**src/rtl/spoofer_pkg.sv**
```systemverilog
// Shared types and helpers for the spoofer transmit datapath.
package spoofer_pkg;

  // Widest sample the byte-swap helper handles; narrower words are zero-extended.
  localparam int unsigned SW_MAX = 64;

  // Default-width I/Q pair as it appears on the generator side.
  localparam int unsigned IQ_W = 16;

  typedef struct packed {
    logic [IQ_W-1:0] i;
    logic [IQ_W-1:0] q;
  } iq_pair_t;

  typedef enum logic {
    PH_I = 1'b0,
    PH_Q = 1'b1
  } ser_phase_e;

  // Reverse the order of the low n_bytes bytes of x.
  function automatic logic [SW_MAX-1:0] byte_swap(input logic [SW_MAX-1:0] x,
                                                  input int unsigned     n_bytes);
    logic [SW_MAX-1:0] r;
    r = '0;
    for (int unsigned k = 0; k < SW_MAX / 8; k++) begin
      if (k < n_bytes) begin
        r[8*k +: 8] = x[8*(n_bytes-1-k) +: 8];
      end
    end
    return r;
  endfunction

endpackage

```
**src/rtl/iq_sample_serializer_if.sv**
```systemverilog
// I/Q pair input and serialized word output bundle.
interface iq_sample_serializer_if #(
  parameter int unsigned SAMPLE_W = 16
);
  logic                in_valid;
  logic                in_ready;
  logic [SAMPLE_W-1:0] i_in;
  logic [SAMPLE_W-1:0] q_in;
  logic                out_valid;
  logic                out_ready;
  logic [SAMPLE_W-1:0] out_data;
  logic                out_is_q;
  logic [31:0]         word_count;
  logic                underrun;

  modport master (
    output in_valid, i_in, q_in, out_ready,
    input  in_ready, out_valid, out_data, out_is_q, word_count, underrun
  );

  modport slave (
    input  in_valid, i_in, q_in, out_ready,
    output in_ready, out_valid, out_data, out_is_q, word_count, underrun
  );
endinterface

```
**src/rtl/iq_pair_fifo.sv**
```systemverilog
// Synchronous circular-buffer FIFO with valid/ready on both sides.
module iq_pair_fifo #(
  parameter int unsigned W     = 32,
  parameter int unsigned DEPTH = 4
) (
  input  logic                       clk,
  input  logic                       reset,
  input  logic                       in_valid,
  output logic                       in_ready,
  input  logic [W-1:0]               in_data,
  output logic                       out_valid,
  input  logic                       out_ready,
  output logic [W-1:0]               out_data,
  output logic [$clog2(DEPTH):0]     count
);
  localparam int unsigned AW = $clog2(DEPTH);

  logic [W-1:0]  mem [DEPTH];
  logic [AW-1:0] wr_ptr;
  logic [AW-1:0] rd_ptr;
  logic [AW:0]   cnt;
  logic          push;
  logic          pop;

  // Full blocks input even when a pop happens in the same cycle.
  assign in_ready  = (cnt < (AW+1)'(DEPTH));
  assign out_valid = (cnt != '0);
  assign push      = in_valid && in_ready;
  assign pop       = out_valid && out_ready;
  assign out_data  = mem[rd_ptr];
  assign count     = cnt;

  // Storage write; contents are intentionally not reset.
  always_ff @(posedge clk) begin
    if (push) begin
      mem[wr_ptr] <= in_data;
    end
  end

  // Pointer and occupancy tracking; pointers wrap naturally.
  always_ff @(posedge clk) begin
    if (reset) begin
      wr_ptr <= '0;
      rd_ptr <= '0;
      cnt    <= '0;
    end else begin
      if (push) wr_ptr <= wr_ptr + 1'b1;
      if (pop)  rd_ptr <= rd_ptr + 1'b1;
      if (push && !pop)      cnt <= cnt + 1'b1;
      else if (pop && !push) cnt <= cnt - 1'b1;
    end
  end
endmodule

```
**src/rtl/iq_sample_serializer.sv**
```systemverilog
// Serializes buffered I/Q pairs into I-then-Q words with optional byte swap.
module iq_sample_serializer
  import spoofer_pkg::*;
#(
  parameter int unsigned SAMPLE_W   = 16,
  parameter int unsigned FIFO_DEPTH = 4,
  parameter bit          SWAP_BYTES = 1'b1
) (
  input logic                    clk,
  input logic                    reset,
  iq_sample_serializer_if.slave  bus
);
  logic [2*SAMPLE_W-1:0]        head;
  logic                         fifo_valid;
  logic                         pop_pair;
  logic                         out_hs;
  logic [$clog2(FIFO_DEPTH):0]  fifo_count;
  logic [SAMPLE_W-1:0]          raw_word;
  logic [SAMPLE_W-1:0]          fmt_word;
  ser_phase_e                   phase;
  ser_phase_e                   phase_nxt;
  logic                         started;
  logic                         underrun_q;
  logic [31:0]                  word_cnt;

  iq_pair_fifo #(
    .W     (2 * SAMPLE_W),
    .DEPTH (FIFO_DEPTH)
  ) u_fifo (
    .clk       (clk),
    .reset     (reset),
    .in_valid  (bus.in_valid),
    .in_ready  (bus.in_ready),
    .in_data   ({bus.i_in, bus.q_in}),
    .out_valid (fifo_valid),
    .out_ready (pop_pair),
    .out_data  (head),
    .count     (fifo_count)
  );

  assign out_hs   = fifo_valid && bus.out_ready;
  assign pop_pair = out_hs && (phase == PH_Q);

  // Phase register.
  always_ff @(posedge clk) begin
    if (reset) phase <= PH_I;
    else       phase <= phase_nxt;
  end

  // Phase advances only on an output handshake.
  always_comb begin
    phase_nxt = phase;
    if (out_hs) begin
      phase_nxt = (phase == PH_I) ? PH_Q : PH_I;
    end
  end

  // Select the current half of the head pair and apply byte order.
  always_comb begin
    raw_word = (phase == PH_Q) ? head[SAMPLE_W-1:0] : head[2*SAMPLE_W-1:SAMPLE_W];
    fmt_word = raw_word;
    if (SWAP_BYTES) begin
      fmt_word = SAMPLE_W'(byte_swap(SW_MAX'(raw_word), SAMPLE_W / 8));
    end
  end

  // Throughput counter and sticky starvation flag.
  always_ff @(posedge clk) begin
    if (reset) begin
      word_cnt   <= '0;
      started    <= 1'b0;
      underrun_q <= 1'b0;
    end else begin
      if (out_hs) begin
        word_cnt <= word_cnt + 1'b1;
        started  <= 1'b1;
      end
      if (started && bus.out_ready && !fifo_valid) begin
        underrun_q <= 1'b1;
      end
    end
  end

  assign bus.out_valid  = fifo_valid;
  assign bus.out_data   = fmt_word;
  assign bus.out_is_q   = (phase == PH_Q);
  assign bus.word_count = word_cnt;
  assign bus.underrun   = underrun_q;
endmodule

```
**src/flat_wrapper.sv**
```systemverilog
// flat-port wrapper written by rule: the top's interface ports become plain ports
module iq_sample_serializer_flat import spoofer_pkg::*;
#(
  parameter int unsigned SAMPLE_W   = 16,
  parameter int unsigned FIFO_DEPTH = 4,
  parameter bit          SWAP_BYTES = 1'b1
)
  (clk, reset, bus_in_valid, bus_i_in, bus_q_in, bus_out_ready, bus_in_ready, bus_out_valid, bus_out_data, bus_out_is_q, bus_word_count, bus_underrun);
  iq_sample_serializer_if #(.SAMPLE_W(SAMPLE_W)) bus_i ();
  input logic clk;
  input logic reset;
  input wire logic [$bits(bus_i.in_valid)-1:0] bus_in_valid;
  input wire logic [$bits(bus_i.i_in)-1:0] bus_i_in;
  input wire logic [$bits(bus_i.q_in)-1:0] bus_q_in;
  input wire logic [$bits(bus_i.out_ready)-1:0] bus_out_ready;
  output wire logic [$bits(bus_i.in_ready)-1:0] bus_in_ready;
  output wire logic [$bits(bus_i.out_valid)-1:0] bus_out_valid;
  output wire logic [$bits(bus_i.out_data)-1:0] bus_out_data;
  output wire logic [$bits(bus_i.out_is_q)-1:0] bus_out_is_q;
  output wire logic [$bits(bus_i.word_count)-1:0] bus_word_count;
  output wire logic [$bits(bus_i.underrun)-1:0] bus_underrun;
  assign bus_i.in_valid = bus_in_valid;
  assign bus_i.i_in = bus_i_in;
  assign bus_i.q_in = bus_q_in;
  assign bus_i.out_ready = bus_out_ready;
  assign bus_in_ready = bus_i.in_ready;
  assign bus_out_valid = bus_i.out_valid;
  assign bus_out_data = bus_i.out_data;
  assign bus_out_is_q = bus_i.out_is_q;
  assign bus_word_count = bus_i.word_count;
  assign bus_underrun = bus_i.underrun;
  iq_sample_serializer #(.SAMPLE_W(SAMPLE_W), .FIFO_DEPTH(FIFO_DEPTH), .SWAP_BYTES(SWAP_BYTES)) u_core (.clk(clk), .reset(reset), .bus(bus_i));
endmodule
```
**config.mk**
```make
export PLATFORM = ihp-sg13g2
export DESIGN_NAME = iq_sample_serializer_flat
export DESIGN_NICKNAME = d
export VERILOG_FILES = /design/src/rtl/spoofer_pkg.sv /design/src/rtl/iq_sample_serializer_if.sv /design/src/rtl/iq_pair_fifo.sv /design/src/rtl/iq_sample_serializer.sv /design/src/flat_wrapper.sv
export SDC_FILE = /design/constraint.sdc
export NUM_CORES = 1
export LEC_CHECK = 0
export BUFFER_PORTS_ARGS = -buffer_cell sg13g2_buf_2
export CORE_MARGIN = 25
export CORE_UTILIZATION = 63
export DETAILED_ROUTE_END_ITERATION = 16
export MAX_ROUTING_LAYER = Metal4
export PLACE_DENSITY_LB_ADDON = 0.12
export SLEW_MARGIN = 20
export SYNTH_ARGS = -nofsm -noshare
export SYNTH_HDL_FRONTEND = slang
export SYNTH_SLANG_ARGS = --single-unit
```
**constraint.sdc**
```tcl
create_clock -name clk -period 2.5 [get_ports clk]
set_input_delay 0.125 -clock clk [delete_from_list [all_inputs] [get_ports clk]]
set_output_delay 0.125 -clock clk [all_outputs]
set_load 0.02 [all_outputs]
```
# Word-level counts from Yosys, hierarchy flattened
# Memories as Yosys holds them, arrays and structs flattened. A register that Yosys moved wholly into a read port is not among the register bits.
# Index checks and enable logic that the tools add are counted.
[op_classes]
add_sub_neg = 5
mul = 0
div_mod_pow = 0
n_lt_le_gt_ge = 1
eq_ne = 0
shifts = 0
muxes = 8
bitwise = 0
reduce_logical = 13
[ops]
columns = ["operator", "n"]
rows = [
  ["32-bit by 1-bit adder with 32-bit output, second input constant", 1],
  ["16-bit two-way mux", 1],
  ["1-bit logical AND", 8],
  ["3-bit two-way mux", 2],
  ["2-bit by 1-bit adder with 2-bit output, second input constant", 2],
  ["2-bit two-way mux", 2],
  ["3-bit by 1-bit adder with 3-bit output, second input constant", 1],
  ["1-bit logical NOT", 3],
  ["3-bit < comparator, second input constant", 1],
  ["1-bit two-way mux", 3],
  ["3-bit nonzero test", 1],
  ["3-bit by 1-bit subtractor with 3-bit output, second input constant", 1],
  ["2-bit nonzero test", 1],
]
[word_totals]
reg_bits = 42
latchBits = 0
ramBits = 128
mem_bits_ro = 0
out_inout_bits = 52
n_memories = 1
[mem_list]
columns = ["memory", "words", "word_bits", "read_ports", "rd_clocked_by_memory_dff", "wr", "line", "text"]
rows = [
  ["u_core.u_fifo.mem", 4, 32, 1, 1, 1, "iq_pair_fifo.sv:18", "logic [W-1:0] mem [DEPTH];"],
]

# Logic depth before layout (Yosys ltp)
# Gate-level depths: netlist of the first run.
[logic_depth]
depth_word = 7
ltp_mapped = 7
ltp_nobuf = 6

# Modules after synthesis
# A second synthesis of the first run with hierarchy kept.
[unflattened]
hier_cells = 547
hier_area_um2 = 14468.0
[by_module_without_submodules]
columns = ["mod", "instances", "cells_each", "area_per_inst_um2", "seq_area_each_um2"]
rows = [
  ["iq_pair_fifo", 1, 363, 11076.8, 6711.5],
  ["iq_sample_serializer", 1, 184, 3391.1, 1714.6],
]

# Worst setup path before layout of the first run
# OpenSTA, ideal clock, no wires.
[synth_timing]
kind = "register -> register"
startpoint = "reg u_core.word_cnt[1], in the netlist u_core.bus.word_count[1]"
endpoint = "reg u_core.word_cnt[31], in the netlist u_core.bus.word_count[31]"
arrival_time_ps = 1189
t_required_ps = 2373
slack_ps = 1184
stages_incl_launch_ff = 7
path_buffers = 1
cell_sequence = "dfrbpq_1 -> nand4_1 -> nor3_2 -> nand4_1 -> buf_2 -> or3_1 -> a21oi_1"
[synth_between]
elab_chain_len = 1
[synth_lines]
columns = ["item", "line", "text"]
rows = [
  ["from (decl)", "iq_sample_serializer.sv:24", "logic [31:0] word_cnt;"],
  ["from (signal assigned)", "iq_sample_serializer.sv:75", "word_cnt <= word_cnt + 1'b1;"],
  ["32-bit by 1-bit adder with 32-bit output", "iq_sample_serializer.sv:75", ""],
]
# No other way between the ends.
# A chain may end at the register's enable or synchronous reset.

# Final worst setup path of the first run
[layout_timing]
startpoint = "reg u_core.phase, in the netlist u_core.bus.out_is_q"
endpoint = "out bus_out_data[3]"
[layout_between]
elab_chain_len = 1
[layout_lines]
columns = ["item", "line", "text"]
rows = [
  ["from (decl)", "iq_sample_serializer.sv:20", "ser_phase_e phase;"],
  ["from (signal assigned)", "iq_sample_serializer.sv:47", "else phase <= phase_nxt;"],
  ["16-bit two-way mux", "iq_sample_serializer.sv:60", "raw_word = (phase == PH_Q) ? head[SAMPLE_W-1:0] : head[2*SAMPLE_W-1:SAMPLE_W];"],
  ["to (decl)", "flat_wrapper.sv:18", "output wire logic [$bits(bus_i.out_data)-1:0] bus_out_data;"],
]
# No other way between the ends.

==> impl_metrics.toml, run 1 <==
[clock_tree]
root_buffer = "buf_8"
cts_resized = 0
clk_pin_slew_ns = 0.03
cts_buffer_depth = 3
cts_buffers = 49
postCtsHoldBufs = 34
insertion_delay_ns = 0.37
cts_tree = "done"
clock_sinks = 172
htree_levels = 5
cts_setup_buffers = 0

[power]
p_per_area_nw_per_um2 = 495
peakVddDrop_v = 0.0128
p_leak_nw = 389

[setup_path]
cp_data_arrival_time_ns = 1.66
path_cells = "buf_1 > mux4_1 > mux2_1 > buf_2"
worstPathRequired_ns = 2.38
crit_slowest_cell = "buf_1"
startpoint_type = "flop"
slowest_delay_ns = 0.41
setup.worst_path.end_class = "output port"
cp_max_fo = 8
crit_family = "buffers and inverters"
cp.buffers_inverters = 2
path_class = "reg -> out"

[logic_synthesis]
synth_top_cell_by_area = "dfrbpq_1"
ys_seq_area_share_pct = 59.2
syn_inst = 548
ys_seq_elements = 172
synth.top_cell.area_share_pct = 59.2
ys_types = 27
synth_most_common_cell = "dfrbpq_1"
synthFlopType = "dfrbpq_1"
synthesis.area_um2 = 14200
ys_top_cells_by_area = "dfrbpq_1, mux2_1, mux4_1, nor2_1, xor2_1"
yosys_warnings = 1
netlist_top_cells_count = "dfrbpq_1, mux2_1, nor2_1, mux4_1, buf_1"
avgSynthCellArea_um2 = 26.0

[place]
placed_area_um2 = 16300
dp_hpwl_um = 17900
port_buffers = 87
routabilityCongestion = 0.648

[sta]
clock_skew_ns = 0.00718
post-route-period-util_pct = 71.4
fmax_mhz = 560
setup_viol = 0
period_needed_ns = 1.78
relSlewSlack_pct = 81.9
rsz0062_at_grt = "no"
worstMarginPinSlew_ns = 0.453
setup_tns_ns = 0
drv_fanout = 1
slew_viol_final = 0
hold_viol_final = 0

[detailed_routing]
post_drt_wl_per_cell_um = 27.3
dr.pass1.iters = 4
avgViaCountPerCell = 5.61
totalWireLength_um = 24800
vias = 5096
first_iter_violations = 243
postRouteAntennaNets = 0
drc_errors = 0

[global_routing]
grt_max_degree = 17
grt_overflow = 0
grt_pass1_wl_um = 39000
grt_pass1_vias = 5615
antenna_found_initial = 0
grt_util_all_layers_pct = 11.8

[status]
violations = "max-fanout violations"
status = "finished, violations left"

[finish]
antenna_cells = 0
syn_to_final_growth_pct = 29.5
final_nets = 935
final_area_um2 = 18400
layout-drive-gt1-share_pct = 16.2

[die]
start_util_pct = 64.4
tap_cells = 0
core_region_area_um2 = 22100
io_pins = 88
rows = 39
die_w_um = 200
die-area_um2 = 40100
fp.dieH_um = 200

[hold_path]
hold_path.class = "in -> reg"

[flow_run]
maxCapViolations = 0
[layout by cell type (no fill, tap or decap), types with 21 or more instances in the layout]
| cell | count |
|---|---|
| buf_8 | 33 |
| mux2_1 | 144 |
| inv_1 | 21 |
| mux4_1 | 32 |
| tiehi | 172 |
| nor2_1 | 37 |
| buf_1 | 38 |
| dfrbpq_1 | 172 |
| dlygate4sd3_1 | 34 |
| buf_2 | 89 |
[state kept, by name, summed over array words and instances, names as in the netlist, named ones only]
| name | flops |
|---|---|
| u_core.u_fifo.mem | 128 |
| u_core.bus.word_count | 32 |
| u_core.u_fifo.count | 3 |
| u_core.u_fifo.rd_ptr | 2 |
| u_core.u_fifo.wr_ptr | 2 |
| u_core.bus.out_is_q | 1 |
| u_core.bus.underrun | 1 |
| u_core.started | 1 |
[power breakdown]
group / total [mW] / switching (mW) / internal (mW)
sequential: 5.07 / 0.289 / 4.79
clock: 2.81 / 0.902 / 1.91
combinational: 1.22 / 0.435 / 0.787
[layout make-up]
class | count | area [um2]
inverters | 9 | 49.0
fillers | 692 | 3660
multi-input cells | 334 | 5490
clock buffers | 49 | 1500
flip-flops and latches | 172 | 8430
repair buffers | 161 | 1640
clock inverters | 12 | 65.3
tie cells | 172 | 1250
[final timing paths]
| check | from | end | slack (ns) | cells after the start |
|---|---|---|---|---|
| setup / recovery | u_core.bus.out_is_q$_SDFFE_PP0P_ | bus_out_data[3] | 0.72 | 4 |
| hold / removal | bus_in_valid | u_core.u_fifo.count[2]$_SDFFE_PP0P_ | 0.05 | 5 |
| setup reg to reg | u_core.bus.word_count[0]$_SDFFE_PP0P_ | u_core.bus.word_count[31]$_SDFFE_PP0P_ | 0.85 | 5 |
| hold reg to reg | u_core.bus.underrun$_SDFFE_PP0P_ | u_core.bus.underrun$_SDFFE_PP0P_ | 0.31 | 2 |
[tightest hold or removal path, cell delays in order]
cell and delay (ns):
buf_2 0.06, nand3_1 0.04, a22oi_1 0.06, nor2b_1 0.06, nor2_1 0.04
[cells by family after synthesis]
group	share of synthesized area [%]
simple gates	7.03
compound gates	1.45
flops	59.2
buf+inv	2.14
xor+xnor	3.16
other cells	0.0510
mux	26.9
[per-stage QoR]
| step | utilization (%) | hold slack (ns) | power, mW | instances | setup WS (ns) |
|---|---|---|---|---|---|
| 2_1_floorplan | - | 0.243 | 5.92 | 719 | 1.18 |
| 3_3_place_gp | 73.8 | 0.277 | 6.21 | 814 | 0.919 |
| 3_5_place_dp | 73.8 | 0.282 | 6.27 | 814 | 0.838 |
| 4_1_cts | 83.4 | 0.0335 | 9.13 | 909 | 0.696 |
| 5_1_grt | 83.4 | 0.0653 | 9.42 | 909 | 0.613 |
| 6_report | 83.4 | 0.0516 | 9.11 | 909 | 0.716 |
[metal layers]
layer   global-route usage (%)  vias to the layer above  wire, um
Metal1                       -                     2711         -
Metal2                    22.6                     2339     14400
Metal3                    12.7                       46     10200
Metal4                  0.0447                        0       252
Metal5                       -                        -         0
Power figures use the tool's default switching activity.
==> run 2: changes to the inputs <==
--- a/config.mk
+++ b/config.mk
@@ -7,7 +7,7 @@
 export LEC_CHECK = 0
 export BUFFER_PORTS_ARGS = -buffer_cell sg13g2_buf_2
 export CORE_MARGIN = 25
-export CORE_UTILIZATION = 63
+export CORE_UTILIZATION = 58
 export DETAILED_ROUTE_END_ITERATION = 16
 export MAX_ROUTING_LAYER = Metal4
 export PLACE_DENSITY_LB_ADDON = 0.12
==> constraint.sdc (replaced) <==
create_clock -name clk -period 1.79 [get_ports clk]
set_input_delay 0.0895 -clock clk [delete_from_list [all_inputs] [get_ports clk]]
set_output_delay 0.0895 -clock clk [all_outputs]
set_load 0.02 [all_outputs]
==> impl_metrics.toml, run 2 (synthesis gave the netlist of run 1 again) <==
[status]
status = "finished, violations left"
violations = "max-fanout violations"

[setup_path]
startpoint_type = "flop"
path_class = "reg -> out"
cp_max_fo = 8
rr_worst_depth = 6
cp_data_arrival_time_ns = 1.53
worstPathRequired_ns = 1.70
setup.worst_path.end_class = "output port"

[finish]
multiInputGateArea_um2 = 5490
regArea_um2 = 8430
largest_reg_flops = 128
syn_to_final_growth_pct = 29.9
layout_common_cells = "dfrbpq_1, tiehi, mux2_1"
num-fill-cells = 919
antenna_cells = 0
regMostFlops = "u_core.u_fifo.mem"
final_nets = 940
final_util_pct = 76.4
layout-drive-gt1-share_pct = 16.6

[clock_tree]
cts_setup_buffers = 0
htree_levels = 5
cts_buffer_depth = 3
clock_sinks = 172
root_buffer = "buf_8"
clk_pin_slew_ns = 0.03
cts_tree = "done"
cts_buffers = 49
insertion_delay_ns = 0.38

[sta]
rsz0062_at_grt = "no"
post-route-period-util_pct = 90.2
drv_fanout = 1
relSlewSlack_pct = 87.5
period_needed_ns = 1.62
setup_tns_ns = 0
fmax_mhz = 619
hold_viol_final = 0
slew_viol_final = 0
clock_skew_ns = 0.0164
setup_viol = 0
worstMarginPinSlew_ns = 0.313

[detailed_routing]
metal4_length_um = 434
first_iter_violations = 224
drt-metal2-wl_um = 14100
metal3_length_um = 10100
avgViaCountPerCell = 5.58
postRouteAntennaNets = 0
dr.pass1.iters = 4
vias = 5102
drc_errors = 0
totalWireLength_um = 24600
post_drt_wl_per_cell_um = 27.0

[die]
io_pins = 88
rows = 41
tap_cells = 0
fp.dieH_um = 207
start_util_pct = 58.8
core_region_area_um2 = 24200
die-area_um2 = 42700
die_w_um = 207

[power]
p_per_area_nw_per_um2 = 687
peakVddDrop_v = 0.00641
p_leak_nw = 505

[global_routing]
grt_pass1_vias = 5738
grt_util_all_layers_pct = 11.1
grt_overflow = 0
antenna_found_initial = 0
grt_max_degree = 17
grt_pass1_wl_um = 39500

[flow_run]
maxCapViolations = 0

[place]
port_buffers = 87
routabilityCongestion = 0.636
dp_hpwl_um = 18100

[hold_path]
hold_path.class = "in -> reg"
whs_path_depth = 5
run 2: cell count changes in the layout (fill, tap and decap cells not counted):
cell / before / now
buf_8: 33 / 34
buf_2: 89 / 93
run 2: through the flow:
stage	worst slack (ns)	area [um2]	total power, mW	hold slack [ns]	cells
2_1_floorplan	0.474	15500	8.27	0.208	719
3_3_place_gp	0.342	16400	8.66	0.254	819
3_5_place_dp	0.268	16400	8.77	0.268	819
4_1_cts	0.159	18500	12.8	0.00449	914
5_1_grt	0.0617	18500	13.2	0.00216	914
6_report	0.175	18500	12.7	0.0112	914
run 2: final cells by class:
type                            instances  share of cell area (%)
Timing Repair Buffer                  166                    9.19
Clock buffer                           49                    8.14
Multi-Input combinational cell        334                    29.7
Sequential cell                       172                    45.6
Clock inverter                         12                   0.353
Inverter                                9                   0.265
Tie cell                              172                    6.76
run 2: power by group:
| group | total (mW) | switching, mW | internal, mW |
|---|---|---|---|
| clock network | 3.93 | 1.26 | 2.67 |
| logic | 1.70 | 0.595 | 1.10 |
| registers | 7.08 | 0.393 | 6.68 |
| total | 12.7 | 2.24 | 10.5 |
run 2: metal layers:
layer	track usage, %	part of all wire [%]	vias to the layer above
Metal1	-	-	2708
Metal2	20.7	57	2324
Metal3	12.0	41	70
Metal4	0.250	1.8	0
Metal5	-	0	-
run 2: critical path: stages (launching register included):
cell and delay [ns]:
dfrbpq_1 0.29, buf_8 0.15, buf_2 0.19, mux4_1 0.28, mux2_1 0.14, buf_2 0.11
run 2: what timing repair did:
item                                    CTS  global route
hold buffers                             34             0
endpoints found under the setup margin    0             0
gates resized for setup                   0             0
endpoints found under the hold margin   134             0
run 2: worst paths after layout:
path	to	startpoint	slack, ns
hold reg to reg	u_core.started$_SDFFE_PP0P_	u_core.started$_SDFFE_PP0P_	0.31
setup / recovery	bus_out_data[2]	u_core.bus.out_is_q$_SDFFE_PP0P_	0.17
hold / removal	u_core.u_fifo.count[2]$_SDFFE_PP0P_	bus_in_valid	0.01
setup reg to reg	u_core.bus.word_count[31]$_SDFFE_PP0P_	u_core.bus.word_count[0]$_SDFFE_PP0P_	0.28
